**config.mk**
```make
export PLATFORM = ihp-sg13g2
export DESIGN_NAME = krnl_acc_seq_ctrl
export DESIGN_NICKNAME = d
export VERILOG_FILES = /design/src/rtl/krnl_acc_seq_ctrl.sv
export SDC_FILE = /design/constraint.sdc
export NUM_CORES = 2
export LEC_CHECK = 0
export ABC_AREA = 1
export BUFFER_PORTS_ARGS = -buffer_cell sg13g2_buf_4
export CORE_UTILIZATION = 60
export DETAILED_ROUTE_END_ITERATION = 10
export PLACE_DENSITY = 0.89
export SKIP_LAST_GASP = 1
export SYNTH_ARGS = -nofsm -noshare
export SYNTH_HDL_FRONTEND = slang
export SYNTH_SLANG_ARGS = --single-unit
```
**constraint.sdc**
```tcl
create_clock -name ACLK -period 6.35 [get_ports ACLK]
set_input_delay 1.27 -clock ACLK [delete_from_list [all_inputs] [get_ports ACLK]]
set_output_delay 1.27 -clock ACLK [all_outputs]
set_load 0.005 [all_outputs]
```
**src/rtl/krnl_acc_seq_ctrl.sv**
```systemverilog
// Job sequencer for the conv accelerator: ap_ctrl_chain handshake, chunked DMA read/write commands, core start.
// Build macro ACC_SEQ_PERF_CNT_EN adds a per-job cycle counter on perf_cycles/perf_valid.
module krnl_acc_seq_ctrl #(
  parameter int CHUNK_BYTES = 4096,
  parameter int LEN_W       = 32
) (
  input  logic             ACLK,
  input  logic             ARESETn,
  input  logic             ap_start,
  input  logic             ap_continue,
  output logic             ap_done,
  output logic             ap_idle,
  output logic             ap_ready,
  input  logic [31:0]      cfg_ci,
  input  logic [31:0]      cfg_co,
  input  logic [LEN_W-1:0] ifm_size,
  input  logic [LEN_W-1:0] wgt_size,
  input  logic [LEN_W-1:0] ofm_size,
  input  logic [63:0]      ifm_addr_base,
  input  logic [63:0]      wgt_addr_base,
  input  logic [63:0]      ofm_addr_base,
  output logic             rd_cmd_valid,
  input  logic             rd_cmd_ready,
  output logic [63:0]      rd_cmd_addr,
  output logic [LEN_W-1:0] rd_cmd_len,
  output logic             rd_cmd_sel,
  input  logic             rd_done,
  output logic             core_start,
  output logic [31:0]      core_ci,
  output logic [31:0]      core_co,
  input  logic             core_done,
  output logic             wr_cmd_valid,
  input  logic             wr_cmd_ready,
  output logic [63:0]      wr_cmd_addr,
  output logic [LEN_W-1:0] wr_cmd_len,
  input  logic             wr_done
`ifdef ACC_SEQ_PERF_CNT_EN
  ,
  output logic [31:0]      perf_cycles,
  output logic             perf_valid
`endif
);

  typedef enum logic [2:0] {IDLE, LD_WGT, LD_IFM, COMPUTE, STORE, DONE} state_t;

  localparam logic [LEN_W-1:0] CHUNK = LEN_W'(CHUNK_BYTES);

  state_t state, state_nxt;

  logic [LEN_W-1:0] ifm_size_q, ofm_size_q;
  logic [63:0]      ifm_base_q, ofm_base_q;

  // One command engine is shared by all three transfer phases.
  logic [63:0]      cur_addr, cmd_addr, addr_after;
  logic [LEN_W-1:0] remaining, rem_after, cmd_len;
  logic [LEN_W-1:0] issued, completed;
  logic             cmd_valid;

  logic accept, in_rd, in_wr, in_phase, cmd_fire, done_seen, phase_end;

  function automatic logic [LEN_W-1:0] chunk_of(input logic [LEN_W-1:0] r);
    return (r > CHUNK) ? CHUNK : r;
  endfunction

  assign accept     = (state == IDLE) && ap_start;
  assign in_rd      = (state == LD_WGT) || (state == LD_IFM);
  assign in_wr      = (state == STORE);
  assign in_phase   = in_rd || in_wr;
  assign cmd_fire   = cmd_valid && (in_rd ? rd_cmd_ready : (in_wr && wr_cmd_ready));
  assign done_seen  = (in_rd && rd_done) || (in_wr && wr_done);
  assign phase_end  = in_phase && (remaining == '0) && (completed == issued) && !cmd_valid;
  assign rem_after  = remaining - cmd_len;
  assign addr_after = cur_addr + 64'(cmd_len);

  always_ff @(posedge ACLK or negedge ARESETn) begin
    if (!ARESETn) state <= IDLE;
    // NOTE: sequential state always uses non-blocking assignment so every flop samples pre-edge values.
    else          state <= state_nxt;
  end

  always_comb begin
    state_nxt = state;
    unique case (state)
      IDLE:    if (ap_start)    state_nxt = LD_WGT;
      LD_WGT:  if (phase_end)   state_nxt = LD_IFM;
      LD_IFM:  if (phase_end)   state_nxt = COMPUTE;
      COMPUTE: if (core_done)   state_nxt = STORE;
      STORE:   if (phase_end)   state_nxt = DONE;
      DONE:    if (ap_continue) state_nxt = IDLE;
      default:                  state_nxt = IDLE;
    endcase
  end

  always_comb begin
    // NOTE: every output gets a default first, so no branch can leave one unassigned and infer a latch.
    ap_idle      = (state == IDLE);
    ap_done      = (state == DONE);
    ap_ready     = accept;
    rd_cmd_valid = 1'b0;
    rd_cmd_addr  = '0;
    rd_cmd_len   = '0;
    rd_cmd_sel   = 1'b0;
    wr_cmd_valid = 1'b0;
    wr_cmd_addr  = '0;
    wr_cmd_len   = '0;
    if (in_rd) begin
      rd_cmd_valid = cmd_valid;
      rd_cmd_addr  = cmd_addr;
      rd_cmd_len   = cmd_len;
      rd_cmd_sel   = (state == LD_IFM);
    end
    if (in_wr) begin
      wr_cmd_valid = cmd_valid;
      wr_cmd_addr  = cmd_addr;
      wr_cmd_len   = cmd_len;
    end
  end

  always_ff @(posedge ACLK or negedge ARESETn) begin
    if (!ARESETn) begin
      ifm_size_q <= '0;
      ofm_size_q <= '0;
      ifm_base_q <= '0;
      ofm_base_q <= '0;
      core_ci    <= '0;
      core_co    <= '0;
      core_start <= 1'b0;
      cur_addr   <= '0;
      remaining  <= '0;
      issued     <= '0;
      completed  <= '0;
      cmd_valid  <= 1'b0;
      cmd_addr   <= '0;
      cmd_len    <= '0;
    end else begin
      core_start <= (state_nxt == COMPUTE) && (state != COMPUTE);
      if (accept) begin
        ifm_size_q <= ifm_size;
        ofm_size_q <= ofm_size;
        ifm_base_q <= ifm_addr_base;
        ofm_base_q <= ofm_addr_base;
        core_ci    <= cfg_ci;
        core_co    <= cfg_co;
        // The weight phase starts next cycle, so its size/base load straight into the engine.
        cur_addr   <= wgt_addr_base;
        remaining  <= wgt_size;
        issued     <= '0;
        completed  <= '0;
        cmd_valid  <= 1'b0;
      end else if (phase_end) begin
        issued    <= '0;
        completed <= '0;
        if (state == LD_WGT) begin
          cur_addr  <= ifm_base_q;
          remaining <= ifm_size_q;
        end
      end else if (state == COMPUTE && core_done) begin
        cur_addr  <= ofm_base_q;
        remaining <= ofm_size_q;
      end else if (in_phase) begin
        if (done_seen) completed <= completed + 1'b1;
        if (cmd_fire) begin
          cur_addr  <= addr_after;
          remaining <= rem_after;
          issued    <= issued + 1'b1;
          // Present the next chunk immediately so a ready-high target sees back-to-back commands.
          cmd_valid <= (rem_after != '0);
          cmd_addr  <= addr_after;
          cmd_len   <= chunk_of(rem_after);
        end else if (!cmd_valid && remaining != '0) begin
          cmd_valid <= 1'b1;
          cmd_addr  <= cur_addr;
          cmd_len   <= chunk_of(remaining);
        end
      end
    end
  end

`ifdef ACC_SEQ_PERF_CNT_EN
  logic [31:0] cycle_cnt;

  always_ff @(posedge ACLK or negedge ARESETn) begin
    if (!ARESETn) begin
      cycle_cnt   <= '0;
      perf_cycles <= '0;
    end else begin
      if (accept)
        cycle_cnt <= '0;
      else if (state != IDLE && state != DONE && cycle_cnt != '1)
        cycle_cnt <= cycle_cnt + 32'd1;
      if (state_nxt == DONE && state != DONE) perf_cycles <= cycle_cnt;
    end
  end

  assign perf_valid = (state == DONE);
`endif

endmodule

```
==> results.py <==
metrics = {
    "clock_network": {
        "postCtsSetupRepairBufs": 0,
        "cts_buffers": 80,
        "ctsHoldBuffers": 0,
        "cts_tree": "built",
        "worstSkewPairLatency_ns": 0.32,
        "cts_max_level": 4,
        "cts_buffer_depth": 3,
        "cts.sinks": 498,
        "cts_root_buf": "buf_16",
        "cts-resized-gates": 0,
        "cts.clk_slew.worst_paths_ns": 0.02,
    },
    "timing": {
        "finalSetupViolCount": 0,
        "hold_viol": 0,
        "timing.final.crit_share": 0.572,
        "clock-skew-final_ns": 0.00869,
        "layout_min_cycle_time_ns": 3.63,
        "drv_fanout": 1,
        "timing.fmax_mhz": 275,
        "setup-tns-final_ns": 0,
        "relSlewSlack": 0.783,
        "worst_pin_slew_ns": 0.545,
        "slew_violations": 0,
        "whs_ns": 0.292,
        "rsz0062_at_grt": "false",
    },
    "setup_path": {
        "critical_path_required_ns": 6.53,
        "worst_path_max_delay_cell": "nor2_1",
        "path_buf_inv": 9,
        "crit_family": "simple AND/OR/NAND/NOR gates",
        "cp_cell_sequence": "inv_1, nand4_1, nor4_1, nand4_1, nor2_1, nand2_1, inv_1, nand3_1, nor2_1, buf_1, nor2_1, inv_1, nor2_1, nand2_1, nand2_1, buf_1, buf_1, buf_1, buf_1, buf_1, a221oi_1, a22oi_1",
        "regToRegSetupSlack_ns": 2.72,
        "cp_max_fo": 8,
        "cp_data_arrival_time_ns": 3.81,
        "crit_type": "flip-flop to flip-flop",
        "slowest_delay_ns": 0.28,
        "crit_top_cell": "buf_1",
        "critPathLaunchType": "flip-flop",
        "end_kind": "flip-flop",
    },
    "finish": {
        "area_delta_synth_final_pct": 24.6,
        "final.fill_count": 3335,
        "fin_nets": 4551,
        "finalNonFillerCells": 4190,
        "drive_gt1_frac": 0.178,
        "diodes": 0,
    },
    "routing": {
        "viasPerCell": 6.53,
        "ant_nets": 0,
        "dr.first_iter.drc_count": 2470,
        "finalWirelength_um": 135000,
        "drt-pass1-iter-count": 5,
        "wl_per_cell_um": 32.2,
        "drc": 0,
        "vias": 27342,
    },
    "floorplanning": {
        "io_pins": 624,
        "start_util": 0.609,
        "n_tap_cell": 0,
        "dieHeight_um": 326,
        "rows": 76,
        "die-area_um2": 106000,
        "die_x_um": 326,
        "coreArea_um2": 83400,
    },
    "global_routing": {
        "antenna_found_initial": 0,
        "grt_usage": 0.161,
        "grt_remaining_overflow": 0,
        "grt_pass1_wl_um": 199000,
        "grt_max_degree": 17,
        "grt_pass1_vias": 26750,
    },
    "status": {
        "violations": "fanout limit",
        "outcome": "finished with violations",
    },
    "synthesis": {
        "synth_largest_area_cell": "dfrbpq_1",
        "syn_inst": 3452,
        "yosys_warnings": 1,
        "dominantRegCellSynth": "dfrbpq_1",
        "ys_ff_latch": 498,
        "synth_area_per_cell_um2": 14.7,
        "yosys-top-cells-area": "dfrbpq_1 48%, nor2_1 6.3%, mux2_1 4.9%, nand2_1 4.8%, inv_1 4.7%",
        "synthDistinctLibCells": 37,
        "synth_top_area_frac": 0.480,
        "synth-seq-area-share": 0.480,
        "synth_area_um2": 50800,
    },
    "power_and_ir_drop": {
        "ir_worst_vdd_v": 0.00456,
        "power.density_nw_per_um2": 200,
        "cellLeakagePower_uw": 1.82,
        "finalPower_uw": 12700,
    },
    "placed_design": {
        "dp_hpwl_um": 108000,
        "dp_cells": 4108,
        "gp_congestion": 0.617,
        "numPortBuffers": 585,
    },
    "run": {
        "maxCapViolations": 0,
    },
    "hold_path": {
        "min_path_type": "flip-flop to flip-flop",
    },
}
routing by layer:
| metal | track usage | wire [um] | vias up |
|---|---|---|---|
| Metal5 | 0.00171 | 712 | - |
| Metal4 | 0.00768 | 9260 | 60 |
| Metal3 | 0.258 | 60300 | 1420 |
| Metal2 | 0.387 | 64700 | 12676 |
| Metal1 | - | - | 13186 |
registers in the layout, summed over array words and instances (netlist names):
name        cells
cmd_addr       64
cur_addr       64
ifm_base_q     64
ofm_base_q     64
completed      32
core_ci        32
core_co        32
ifm_size_q     32
issued         32
ofm_size_q     32
remaining      32
cmd_len        13
state           3
cmd_valid       1
core_start      1
cell usage after synthesis, types with 4 or more instances:
library cell,number
dfrbpq_1,498
nor2_1,440
inv_1,437
nand2_1,337
buf_1,258
a21oi_1,230
o21ai_1,213
nand3_1,172
mux2_1,136
a21o_1,91
nor3_1,88
a22oi_1,77
nand2b_1,76
xnor2_1,67
a221oi_1,66
nand4_1,48
nor4_1,46
nand2_2,38
nor2b_1,22
buf_2,21
nor2_2,19
buf_4,12
xor2_1,11
nor3_2,9
buf_8,7
inv_2,7
and3_1,5
nand3b_1,5
and2_1,4
worst reg2reg max path, stage delays in order, from the launching register on:
cell	delay, ns
dfrbpq_1	0.18
inv_1	0.10
nand4_1	0.15
nor4_1	0.17
nand4_1	0.22
nor2_1	0.13
nand2_1	0.19
inv_1	0.13
nand3_1	0.09
nor2_1	0.28
buf_1	0.24
nor2_1	0.19
inv_1	0.07
nor2_1	0.07
nand2_1	0.04
nand2_1	0.15
buf_1	0.21
buf_1	0.16
buf_1	0.16
buf_1	0.17
buf_1	0.15
a221oi_1	0.14
a22oi_1	0.10
cell families (layout without fill, tap and decap cells):
| kind of cell | after synthesis | count (layout) | share of synthesized area |
|---|---|---|---|
| AND/OR/NAND/NOR | 1317 | 1317 | 0.216 |
| buffers and inverters | 743 | 1444 | 0.0953 |
| AO/OA/AOI/OAI | 679 | 679 | 0.138 |
| flip-flops | 498 | 498 | 0.480 |
| multiplexers | 136 | 136 | 0.0486 |
| XOR/XNOR | 78 | 78 | 0.0223 |
| other | 1 | 38 | 0.000143 |
stage by stage:
step                      setup WS (ns)   util  cell area, um^2
final                              2.72  0.759            63300
after global routing               2.38  0.759            63300
after CTS                          2.78  0.759            63300
after detailed placement           2.61  0.714            59600
after global placement             2.71  0.714            59600
after floorplan                    3.00      -            51100
placed cells by master (no fill, tap or decap), types with 5 or more instances in the layout:
master	n
nor2b_1	22
a221oi_1	66
a22oi_1	77
nor4_1	46
nor3_1	88
o21ai_1	213
nand2_2	38
a21o_1	91
xor2_1	11
inv_2	7
nand3b_1	5
nand4_1	48
nand2_1	337
a21oi_1	230
xnor2_1	67
nor3_2	9
buf_1	332
nor2_2	19
mux2_1	136
tielo	38
and3_1	5
inv_1	437
nand3_1	172
dfrbpq_1	498
nand2b_1	76
buf_4	585
nor2_1	440
buf_16	82
final cells by class:
cell class / instances / area [um^2] / area share
Inverter: 445 / 2440 / 0.0386
Sequential cell: 498 / 24400 / 0.385
Clock buffer: 82 / 3720 / 0.0588
Multi-Input combinational cell: 2210 / 21600 / 0.341
Tie cell: 38 / 276 / 0.00436
Timing Repair Buffer: 917 / 10900 / 0.172
where the power goes:
part,switching [uW],total [uW],internal (uW)
logic,2110,3690,1580
registers,439,6140,5710
clock network,948,2820,1880
total,3490,12700,9160
final timing paths:
| path | startpoint | depth (start not counted) | to |
|---|---|---|---|
| max | remaining[30] | 22 | cur_addr[40] |
| min | ofm_base_q[63] | 2 | ofm_base_q[63] |
| max reg2reg | remaining[30] | 22 | cur_addr[40] |
| min reg2reg | ofm_base_q[63] | 2 | ofm_base_q[63] |
| max in group asynchronous | ARESETn | 7 | cur_addr[11] |
| min in group asynchronous | ARESETn | 1 | cur_addr[19] |
No activity file was read; power rests on OpenSTA's default activity.
